File: src/rtl/neuron_argmax.sv
// Running argmax over a frame of NUM_NEURONS signed Q8.8 scores, with the result held on a valid/ready port.
// Optional NEURON_ARGMAX_RELU_EN clamps negative scores to zero before they are compared and stored.
module neuron_argmax #(
   parameter int NUM_NEURONS = 10,
   parameter int DATA_WIDTH  = 16,
   parameter int IDX_WIDTH   = 4
) (
   input  logic                  clk,
   input  logic                  reset,
   input  logic                  in_valid,
   output logic                  in_ready,
   input  logic [DATA_WIDTH-1:0] in_data,
   input  logic                  in_last,
   output logic                  out_valid,
   input  logic                  out_ready,
   output logic [IDX_WIDTH-1:0]  out_class,
   output logic [DATA_WIDTH-1:0] out_score,
   output logic                  frame_err
);

   typedef enum logic {ACCUM, HOLD} state_t;

   localparam logic [IDX_WIDTH-1:0] LAST_IDX = IDX_WIDTH'(NUM_NEURONS - 1);

   state_t                        state, state_nxt;
   logic [IDX_WIDTH-1:0]          cnt, max_idx, idx_nxt;
   logic signed [DATA_WIDTH-1:0]  max_val, val_nxt, score;
   logic                          accept, is_first, is_last;

   assign in_ready  = (state == ACCUM);
   assign out_valid = (state == HOLD);
   assign accept    = in_valid & in_ready;
   assign is_first  = (cnt == '0);
   assign is_last   = (cnt == LAST_IDX);

`ifdef NEURON_ARGMAX_RELU_EN
   assign score = in_data[DATA_WIDTH-1] ? '0 : in_data;
`else
   assign score = in_data;
`endif

   always_comb begin
      state_nxt = state;
      case (state)
         ACCUM:   if (accept && is_last) state_nxt = HOLD;
         HOLD:    if (out_ready)         state_nxt = ACCUM;
         default: state_nxt = ACCUM;
      endcase
   end

   // Strict greater-than so a tie leaves the earlier index as winner.
   always_comb begin
      val_nxt = max_val;
      idx_nxt = max_idx;
      if (is_first) begin
         val_nxt = score;
         idx_nxt = '0;
      end else if (score > max_val) begin
         val_nxt = score;
         idx_nxt = cnt;
      end
   end

   always_ff @(posedge clk or negedge reset) begin
      if (!reset) begin
         state     <= ACCUM;
         cnt       <= '0;
         max_val   <= '0;
         max_idx   <= '0;
         out_class <= '0;
         out_score <= '0;
         frame_err <= 1'b0;
      end else begin
         state     <= state_nxt;
         frame_err <= accept & (in_last != is_last);
         if (accept) begin
            max_val <= val_nxt;
            max_idx <= idx_nxt;
            cnt     <= is_last ? '0 : cnt + IDX_WIDTH'(1);
            // Publish the winner including this beat's own compare.
            if (is_last) begin
               out_class <= idx_nxt;
               out_score <= val_nxt;
            end
         end
      end
   end

endmodule

File: config.mk
export PLATFORM = asap7
export DESIGN_NAME = neuron_argmax
export DESIGN_NICKNAME = d
export VERILOG_FILES = /design/src/rtl/neuron_argmax.sv
export SDC_FILE = /design/constraint.sdc
export NUM_CORES = 1
export LEC_CHECK = 0
export ABC_AREA = 1
export BUFFER_PORTS_ARGS = -buffer_cell BUFx2_ASAP7_75t_R
export CORE_MARGIN = 0.5
export CORE_UTILIZATION = 45
export CORNER = WC
export CTS_BUF_LIST = BUFx4_ASAP7_75t_R BUFx8_ASAP7_75t_R BUFx16f_ASAP7_75t_R
export CTS_CLUSTER_DIAMETER = 15
export DETAILED_ROUTE_END_ITERATION = 8
export PLACE_DENSITY = 0.63
export SLEW_MARGIN = 10
export SYNTH_ARGS = -nofsm -noshare
export SYNTH_HDL_FRONTEND = slang
export SYNTH_SLANG_ARGS = --single-unit
File: constraint.sdc
# times in ps, capacitances in fF
create_clock -name clk -period 620 [get_ports clk]
set_clock_uncertainty 10 [all_clocks]
set_input_delay 124 -clock clk [delete_from_list [all_inputs] [get_ports clk]]
set_output_delay 124 -clock clk [all_outputs]
set_load 2 [all_outputs]
Yosys cells after proc, flatten, opt, wreduce, memory -nomap -nowiden

Cells that the tools add are included.

$add $sub $neg: 1
Multiply operators: 0
Div/mod/pow operators: 0
Magnitude comparators: 1
Eq/ne operators: 2
Shift operators: 0
Mux-type cells: 8
Bitwise logic cells: 3
Reduce and logical (&&, ||, !) cells: 3

Operator list:

| kind                                         | count |
|---|---|
| two-way mux 16 bit                           | 2 |
| greater-than comparator 16 bit               | 1 |
| two-way mux 4 bit                            | 3 |
| adder 4 x 1 -> 4 bit (second input constant) | 1 |
| equality test 4 bit (second input constant)  | 1 |
| zero test 4 bit                              | 1 |
| bitwise AND 1 bit                            | 2 |
| two-way mux 1 bit                            | 2 |
| case mux 1 bit (2 select lines)              | 1 |
| AND reduction 2 bit                          | 1 |
| logical AND 1 bit                            | 1 |
| inequality test 1 bit                        | 1 |
| inverter 1 bit                               | 1 |

Bits in registers: 46
Latch bits: 0
RAM bits: 0
Memory bits (read-only): 0
Bits of input ports: 21
Output and inout bits: 23
Word-level logic and storage cells: 25
Memories kept: 0

Logic depth before layout (Yosys ltp)

Gate-level depths: netlist of run 1.

Depth after elaboration: 5
Depth in mapped cells: 12
Depth with buffers taken out: 10

Worst setup path before layout of run 1

No wires, ideal clock.

Kind: flip-flop to flip-flop
Start: reg max_val[6]
End: reg out_class[1]
Library setup time: 37.7 ps
Data arrival time: 420.3 ps
Data required time: 572.3 ps
Path slack: 152.0 ps
Stages on the path, launching flop included: 12
Buffers on the path: 1
Clock period less this slack: 468.0 ps
Cell sequence: DFFASRHQNx1 -> XOR2x2 -> NAND2x1 -> NOR2x1 -> NAND2x1 -> INVx1 -> OAI21x1 -> AOI21x1 -> BUFx4f -> NAND2x1 -> NAND2x1 -> AOI21x1

Cells in the longest elaborated chain, start to end: 3

Ends and longest elaborated chain:

| what                           | RTL line | source |
|---|---|---|
| start: declaration             | 27       | `logic signed [DATA_WIDTH-1:0] max_val, val_nxt, score;` |
| start signal: assignment       | 77       | `max_val <= val_nxt;` |
| greater-than comparator 16 bit | 58       | `end else if (score > max_val) begin` |
| two-way mux 4 bit              | 58       |  |
| two-way mux 4 bit              | 55       | `if (is_first) begin` |
| end signal: assignment         | 82       | `out_class <= idx_nxt;` |
| end: declaration               | 16       | `output logic [IDX_WIDTH-1:0] out_class,` |

No other way between the ends.
A chain may end at the register's enable or synchronous reset.

Final worst setup path of run 1

Start: reg max_val[5]
End: reg max_idx[3]

Cells in the longest elaborated chain, start to end: 3

Ends and longest elaborated chain:

| what                           | RTL line | source |
|---|---|---|
| greater-than comparator 16 bit | 58       |  |
| two-way mux 4 bit              | 58       |  |
| two-way mux 4 bit              | 55       |  |
| end signal: assignment         | 78       | `max_idx <= idx_nxt;` |
| end: declaration               | 26       | `logic [IDX_WIDTH-1:0] cnt, max_idx, idx_nxt;` |

No other way between the ends.

==> out/results.tsv, run 1 <==
metric	value	unit
status	finished, final reports clean	
power	0.000482	W
dieArea	133	um^2
arrival	576	ps
hold_end	out_valid	
grt_start_max_net_pins	30	
drive_gt1_share	26.9	%
detail-route-antenna-nets	0	
grt_pass1_vias	3238	
max_clock_freq	1870	MHz
gp_congestion	0.532	
coreArea	107	um^2
seq_area_frac_synth	34.9	%
min_path_type	in2reg	
final_core_utilization	53.3	%
synth-seq-cells	46	
die_y	11.5	um
timing.rr.start	max_val[5]	
dp.cells	537	
overflow	0	
diodes	0	
synth_cell_type_count	24	
r2r_end	max_idx[3]	
netlist_top_cells_area	DFFASRHQNx1, AOI21x1, NAND2x1	
hp-start	out_ready	
drt_iter0_markers	38	
cts_max_level	2	
intPower	0.000263	W
p_sw	0.000219	W
yosysTopAreaCell	DFFASRHQNx1	
yosysWarnings	1	
cts_buffer_depth	2	
fin_crit	534	ps
fin_crit_sh	86.1	%
cts_setup_buffers	0	
worst_r2r_path_depth	11	
clk_pin_slew_worst_paths	38	ps
port_buffers	43	
cts-root-buf	BUFx4	
numCtsBuffers	5	
peakVddDrop	2060	uV
dieWidth	11.5	um
startpoint_type	register	
areaGrowthSynthToFinish	14.6	%
wl	879	um
grtUsageTotal	8.47	%
clk_latency	84	ps
dp.final_hpwl	669	um
hold_depth	2	
via_per_inst	6.02	
slew_headroom	29.5	%
rsz0062_at_grt	false	
synth_top_area_share	34.9	%
regToRegSetupSlack	86	ps
crit_path_max_fanout	14	
comb_power_share	59.6	%
syn_area	50.0	um^2
start_util	46.5	%
crit_required	662	ps
setup_tns	0	ps
setup_viol	0	
drv_cap	0	
io_pins	44	
synth_cells	382	
drv_slew	0	
grt_pass1_wl	1470	um
routedWlPerCell	1.61	um
hold_viol_final	0	
vias	3281	
worstSetupPathType	reg2reg	
power_density	8410	nW/um^2
worstMarginPinSlew	226	ps
fill_cells	643	
drc	0	
stdcell_count	545	
clkSinkCount	46	
nets	489	
pwr-share-clk	8.3	%
rows	38	
hold_slack	36.3	ps
avgSynthCellArea	0.131	um^2
swShare	45.4	%
layout_common_cells	INVx1, AOI21x1, NAND2x1	
holdBufCountCts	0	
power.leakage	478	nW
cts_tree	built	
endpoint_kind	register	
cts_resized	0	
seqPwrFrac	32.0	%
first_pass_iters	2	
[critical path, stage by stage (launching register included)]
cell,delay [ps]
DFFASRHQNx1,133
XOR2x2,61
NAND2x1,26
NOR2x1,31
NAND2x1,28
INVx1,19
OAI21x1,20
AOI21x1,18
BUFx2,68
NAND2x1,36
NAND2x1,27
AOI21x1,21
[how the worst max path moves through the flow]
stage                    start            to  slack [ps]  cells after the start
finish              max_val[5]    max_idx[3]          86                     11
global route        max_val[5]    max_idx[3]          66                     11
CTS                 max_val[5]    max_idx[0]          89                     11
detailed placement  in_data[6]    max_idx[1]          70                     12
global placement    in_data[6]    max_idx[3]          70                     12
floorplan           max_val[6]  out_class[1]         152                     11
[per-layer routing]
layer	GRT usage, %	up-vias	routed length, um
M7	0	-	0
M6	0	0	0
M5	1.82	0	20
M4	2.01	30	48
M3	16.9	131	440
M2	20.6	1809	369
M1	-	1311	-
[power groups by stage]
stage | clock network, W | logic, W | registers, W
after floorplan | 0 | 0.000254 | 0.000150
after global placement | 0 | 0.000286 | 0.000156
after detailed placement | 0 | 0.000289 | 0.000157
after CTS | 0.0000413 | 0.000290 | 0.000155
after global routing | 0.0000431 | 0.000303 | 0.000157
final | 0.0000402 | 0.000287 | 0.000154
[area by class of cell]
class	count	area (um^2)	area share (%)
multi-input cells	263	28.6	49.9
repair buffers	52	3.83	6.69
tie cells	46	2.01	3.51
clock buffers	7	0.787	1.37
flip-flops and latches	46	17.4	30.4
well taps	76	2.22	3.87
clock inverters	1	0.0583	0.102
inverters	54	2.38	4.15
[per-stage QoR]
| stage | setup WS, ps | area, um^2 |
|---|---|---|
| final | 86.4 | 57.3 |
| after global routing | 66.1 | 57.3 |
| after CTS | 88.6 | 57.3 |
| after detailed placement | 69.8 | 56.5 |
| after global placement | 70.2 | 56.5 |
| after floorplan | 152 | 52.0 |
[cell families after synthesis]
group | synth area share (%)
AO/OA/AOI/OAI | 20.2
other | 0.0875
flip-flops | 34.9
buffers and inverters | 7.90
AND/OR/NAND/NOR | 28.9
XOR/XNOR | 8.02
[registers in the layout, summed over array words and instances, names as in the netlist]
name and cells:
out_class 4, out_valid 1, max_val 16, cnt 4
frame_err 1, max_idx 4, out_score 16
[synth_stat cells]
| cell | instances |
|---|---|
| NAND2x1 | 51 |
| DFFASRHQNx1 | 46 |
| OAI21x1 | 29 |
| OR2x2 | 3 |
| XNOR2x2 | 11 |
| OAI22x1 | 1 |
| OR4x1 | 1 |
| XOR2x2 | 14 |
| AOI21x1 | 53 |
| AND4x1 | 1 |
| BUFx2 | 12 |
| AND2x2 | 33 |
| NAND3x1 | 16 |
| BUFx6f | 2 |
| BUFx4 | 1 |
| BUFx3 | 1 |
| BUFx4f | 2 |
| AO21x1 | 1 |
| AND3x1 | 4 |
| TIEHIx1 | 1 |
| OA21x2 | 3 |
| NAND2x2 | 1 |
| NOR2x1 | 41 |
| INVx1 | 54 |
Power figures use the tool's default switching activity.
==> inputs of run 2 (changes only) <==
--- a/config.mk
+++ b/config.mk
@@ -7,13 +7,16 @@
 export LEC_CHECK = 0
 export ABC_AREA = 1
 export BUFFER_PORTS_ARGS = -buffer_cell BUFx2_ASAP7_75t_R
+export CELL_PAD_IN_SITES_DETAIL_PLACEMENT = 1
+export CELL_PAD_IN_SITES_GLOBAL_PLACEMENT = 2
+export CORE_ASPECT_RATIO = 1.1
 export CORE_MARGIN = 0.5
-export CORE_UTILIZATION = 45
+export CORE_UTILIZATION = 39
 export CORNER = WC
 export CTS_BUF_LIST = BUFx4_ASAP7_75t_R BUFx8_ASAP7_75t_R BUFx16f_ASAP7_75t_R
 export CTS_CLUSTER_DIAMETER = 15
 export DETAILED_ROUTE_END_ITERATION = 8
-export PLACE_DENSITY = 0.63
+export PLACE_DENSITY = 0.79
 export SLEW_MARGIN = 10
 export SYNTH_ARGS = -nofsm -noshare
 export SYNTH_HDL_FRONTEND = slang
==> out/results.tsv, run 2 (synthesized netlist as in run 1, its figures left out) <==
metric	value	unit	change
status	finished, final reports clean		
cts_buffer_depth	2		unchanged
start_util	40.1	%	-6.4 points
grtUsageTotal	8.41	%	-0.063 points
place_ws	63.9	ps	-5.92 ps
worstSetupPathType	reg2reg		
port_buffers	43		unchanged
diodes	0		unchanged
startpoint_type	register		
dp.cells	545		+1.5%
clk_pin_slew_worst_paths	39	ps	about the same
reg_top3	max_val: 16 flops, out_score: 16 flops		
slew_headroom	26.7	%	-2.8 points
areaGrowthSynthToFinish	15.4	%	
dp.final_hpwl	736	um	+10%
numCtsBuffers	5		unchanged
comb_power_share	58.9	%	-0.7 points
cts_resized	0		unchanged
pwr-share-clk	9.4	%	+1.1 points
drc	0		unchanged
cts-root-buf	BUFx4		
grt_start_max_net_pins	34		+13%
hold_viol_final	0		unchanged
clk_latency	83	ps	about the same
clkSinkCount	46		unchanged
fin_crit	534	ps	+0.0590 ps
cts_tree	built		
holdBufCountCts	0		unchanged
cts_setup_buffers	0		unchanged
setup_tns	0	ps	unchanged
crit_required	661	ps	about the same
dieWidth	11.8	um	+2.2%
swShare	44.9	%	-0.46 points
first_pass_iters	3		+1
endpoint_kind	register		
p_sw	0.000219	W	+0.31%
via_per_inst	5.96		-0.94%
coreArea	125	um^2	+16%
setup_viol	0		unchanged
nets	487		-0.41%
die_y	12.9	um	+12%
detail-route-antenna-nets	0		unchanged
io_pins	44		unchanged
power.leakage	482	nW	+0.84%
seqPwrFrac	31.7	%	-0.3 points
crit_path_max_fanout	20		+6
stdcell_count	553		+1.5%
gp_congestion	0.512		-3.8%
fin_crit_sh	86.1	%	about the same
intPower	0.000268	W	+2.2%
drt_iter0_markers	23		-39%
grt_pass1_vias	3406		+5.2%
use_m2	19.6	%	-1.0 points
final_core_utilization	46.2	%	-7.1 points
wl	960	um	+9.2%
grt.m4_usage	1.74	%	-0.26 points
overflow	0		unchanged
drv_slew	0		unchanged
grt_pass1_wl	1610	um	+9.9%
min_path_type	in2reg		
globalRoutem3Util	17.4	%	+0.46 points
drv_cap	0		unchanged
rsz0062_at_grt	false		
dieArea	152	um^2	+14%
power	0.000488	W	+1.3%
busiest_layer	M2		
layout_common_cells	INVx1, AOI21x1, NAND2x1		
arrival	575	ps	about the same
power_density	8460	nW/um^2	+0.65%
max_clock_freq	1870	MHz	about the same
routedWlPerCell	1.74	um	+7.6%
rows	43		+13%
setup_slack	86.3	ps	-0.0590 ps
peakVddDrop	4000	uV	+94%
vias	3298		+0.52%
cts_max_level	2		unchanged
worstMarginPinSlew	234	ps	+8.90 ps
drive_gt1_share	26.6	%	-0.31 points
==> run 2: layer usage <==
layer,part of all wire [%],routed length (um)
M2,41,398
M3,52,495
M4,4.1,39
M5,2.7,26
M6,0,0
M7,0,0
==> run 2: path summary, 6_finish.rpt <==
path / start / to / slack, ps / cells past startpoint
worst min-delay path: out_ready / out_valid / 35 / 2
worst max register to register: max_val[6] / out_class[1] / 86 / 11
worst max-delay path: max_val[6] / out_class[1] / 86 / 11
min in group asynchronous: reset / out_class[1] / 71 / 1
worst min register to register: out_valid / out_valid / 82 / 1
max in group asynchronous: reset / out_score[2] / 390 / 2
==> run 2: per-stage QoR <==
| step | area (um^2) | hold slack, ps |
|---|---|---|
| CTS | 57.7 | 33.1 |
| global placement | 56.7 | 82.3 |
| finish | 57.7 | 35.5 |
| detailed placement | 56.7 | 84.1 |
| floorplan | 52.0 | 85.8 |
| global route | 57.7 | 29.2 |
==> run 2: critical path, cell delays in order, from the launching register on <==
cell and delay, ps:
DFFASRHQNx1 131, XOR2x2 61, NAND2x1 29, NOR2x1 31
NAND2x1 28, INVx1 20, OAI21x1 22, AOI21x1 16
BUFx3 63, NAND2x1 35, NAND2x1 27, AOI21x1 23
==> run 2: area by class of cell <==
type	instances	area, um^2
Fill cell	894	67.1
Multi-Input combinational cell	263	28.6
Sequential cell	46	17.4
Timing Repair Buffer	50	3.75
Tap cell	86	2.51
Inverter	54	2.38
Tie cell	46	2.01
Clock buffer	8	1.04
==> run 2: power groups by stage <==
stage | logic, W | clock network (W) | registers (W)
floorplan | 0.000254 | 0 | 0.000150
global placement | 0.000288 | 0 | 0.000157
detailed placement | 0.000291 | 0 | 0.000158
CTS | 0.000292 | 0.0000471 | 0.000155
global route | 0.000305 | 0.0000491 | 0.000158
finish | 0.000287 | 0.0000460 | 0.000155
==> inputs of run 3 (changes only) <==
--- a/config.mk
+++ b/config.mk
@@ -17,6 +17,7 @@
 export CTS_CLUSTER_DIAMETER = 15
 export DETAILED_ROUTE_END_ITERATION = 8
 export PLACE_DENSITY = 0.79
+export RECOVER_POWER = 50
 export SLEW_MARGIN = 10
 export SYNTH_ARGS = -nofsm -noshare
 export SYNTH_HDL_FRONTEND = slang
==> out/results.tsv, run 3 (synthesized netlist as in run 1, its figures left out) <==
metric	value	unit	change
status	finished, final reports clean		
nets	487		unchanged
setup_tns	0	ps	unchanged
cts_setup_buffers	0		unchanged
max_clock_freq	1870	MHz	unchanged
fill_cells	895		+0.11%
cts_buffer_depth	2		unchanged
hold_slack	35.5	ps	unchanged
cts_resized	0		unchanged
power	0.000488	W	about the same
seqPwrFrac	31.7	%	about the same
crit_path_max_fanout	20		unchanged
worstSetupPathType	reg2reg		
layout_common_cells	INVx1, AOI21x1, NAND2x1		
setup_viol	0		unchanged
via_per_inst	5.96		unchanged
power.leakage	481	nW	about the same
start_util	40.1	%	unchanged
port_buffers	43		unchanged
detail-route-antenna-nets	0		unchanged
coreArea	125	um^2	unchanged
areaGrowthSynthToFinish	15.3	%	about the same
hold_end	out_valid		
crit_required	661	ps	about the same
die_y	12.9	um	unchanged
final_core_utilization	46.2	%	about the same
endpoint_kind	register		
clkSinkCount	46		unchanged
grt_pass1_vias	3406		unchanged
worstMarginPinSlew	234	ps	unchanged
arrival	575	ps	about the same
startpoint_type	register		
timing.rr.start	max_val[6]		
dp.final_hpwl	736	um	unchanged
p_sw	0.000219	W	about the same
drt_iter0_markers	23		unchanged
swShare	44.9	%	about the same
fin_crit	534	ps	unchanged
dieWidth	11.8	um	unchanged
drive_gt1_share	26.6	%	unchanged
intPower	0.000268	W	about the same
hold_viol_final	0		unchanged
hold_depth	2		unchanged
holdBufCountCts	0		unchanged
reg_top3	max_val: 16 flops, out_score: 16 flops		
comb_power_share	58.9	%	about the same
cts_tree	built		
grt_start_max_net_pins	34		unchanged
clk_pin_slew_worst_paths	39	ps	about the same
placed_area	56.7	um^2	unchanged
grtUsageTotal	8.41	%	unchanged
drv_cap	0		unchanged
overflow	0		unchanged
io_pins	44		unchanged
numCtsBuffers	5		unchanged
routedWlPerCell	1.74	um	unchanged
worst_r2r_path_depth	11		unchanged
pwr-share-clk	9.4	%	about the same
slew_headroom	26.7	%	unchanged
regToRegSetupSlack	86	ps	about the same
r2r_end	out_class[1]		
cts-root-buf	BUFx4		
clk_latency	83	ps	about the same
rsz0062_at_grt	false		
dieArea	152	um^2	unchanged
min_path_type	in2reg		
drv_slew	0		unchanged
rows	43		unchanged
grt_pass1_wl	1610	um	unchanged
cts_max_level	2		unchanged
wl	960	um	unchanged
first_pass_iters	3		unchanged
fin_crit_sh	86.1	%	unchanged
drc	0		unchanged
peakVddDrop	4000	uV	about the same
power_density	8460	nW/um^2	about the same
diodes	0		unchanged
gp_congestion	0.512		unchanged
hp-start	out_ready		
final_area	57.7	um^2	about the same
vias	3298		unchanged
==> run 3: changes by cell type in the layout (fill, tap and decap cells not counted) <==
cell,delta
BUFx2,+1
BUFx3,-1
==> run 3: worst max path at each step <==
stage,endpoint,slack [ps],cells past startpoint,startpoint
5_1_grt,out_class[1],65,11,max_val[6]
2_1_floorplan,out_class[1],152,11,max_val[6]
4_1_cts,out_class[1],83,11,max_val[6]
3_5_place_dp,out_class[1],64,12,in_data[6]
3_3_place_gp,out_class[3],74,12,in_data[6]
6_report,out_class[1],86,11,max_val[6]
==> run 3: routing by layer <==
metal | vias to the layer above | track usage [%] | wire length (um)
M6 | 0 | 0 | 0
M5 | 0 | 2.15 | 26
M4 | 33 | 1.74 | 39
M2 | 1861 | 19.6 | 398
M3 | 98 | 17.4 | 495
M7 | - | 0 | 0
M1 | 1306 | - | -
==> run 3: area by class of cell <==
type,instances,area (um^2),share of cell area [%]
tie cells,46,2.01,3.49
multi-input cells,263,28.6,49.5
flip-flops and latches,46,17.4,30.2
repair buffers,50,3.73,6.47
inverters,54,2.38,4.12
well taps,86,2.51,4.35
clock buffers,8,1.04,1.79
==> run 3: worst max-delay path: stages, from the launching register on <==
cell and delay, ps:
DFFASRHQNx1 131, XOR2x2 61, NAND2x1 29, NOR2x1 31
NAND2x1 28, INVx1 20, OAI21x1 22, AOI21x1 16
BUFx3 63, NAND2x1 35, NAND2x1 27, AOI21x1 23
==> run 3: metrics by stage <==
stage                     cells  setup slack (ps)
after floorplan             427               152
after global placement      545              74.2
after detailed placement    545              63.9
after CTS                   553              83.1
after global routing        553              64.7
final                       553              86.3
==> run 3: power groups by stage <==
stage,Sequential [W],Clock [W],Combinational [W]
2_1_floorplan,0.000150,0,0.000254
3_3_place_gp,0.000157,0,0.000288
3_5_place_dp,0.000158,0,0.000291
4_1_cts,0.000155,0.0000471,0.000292
5_1_grt,0.000158,0.0000491,0.000305
6_report,0.000155,0.0000460,0.000287
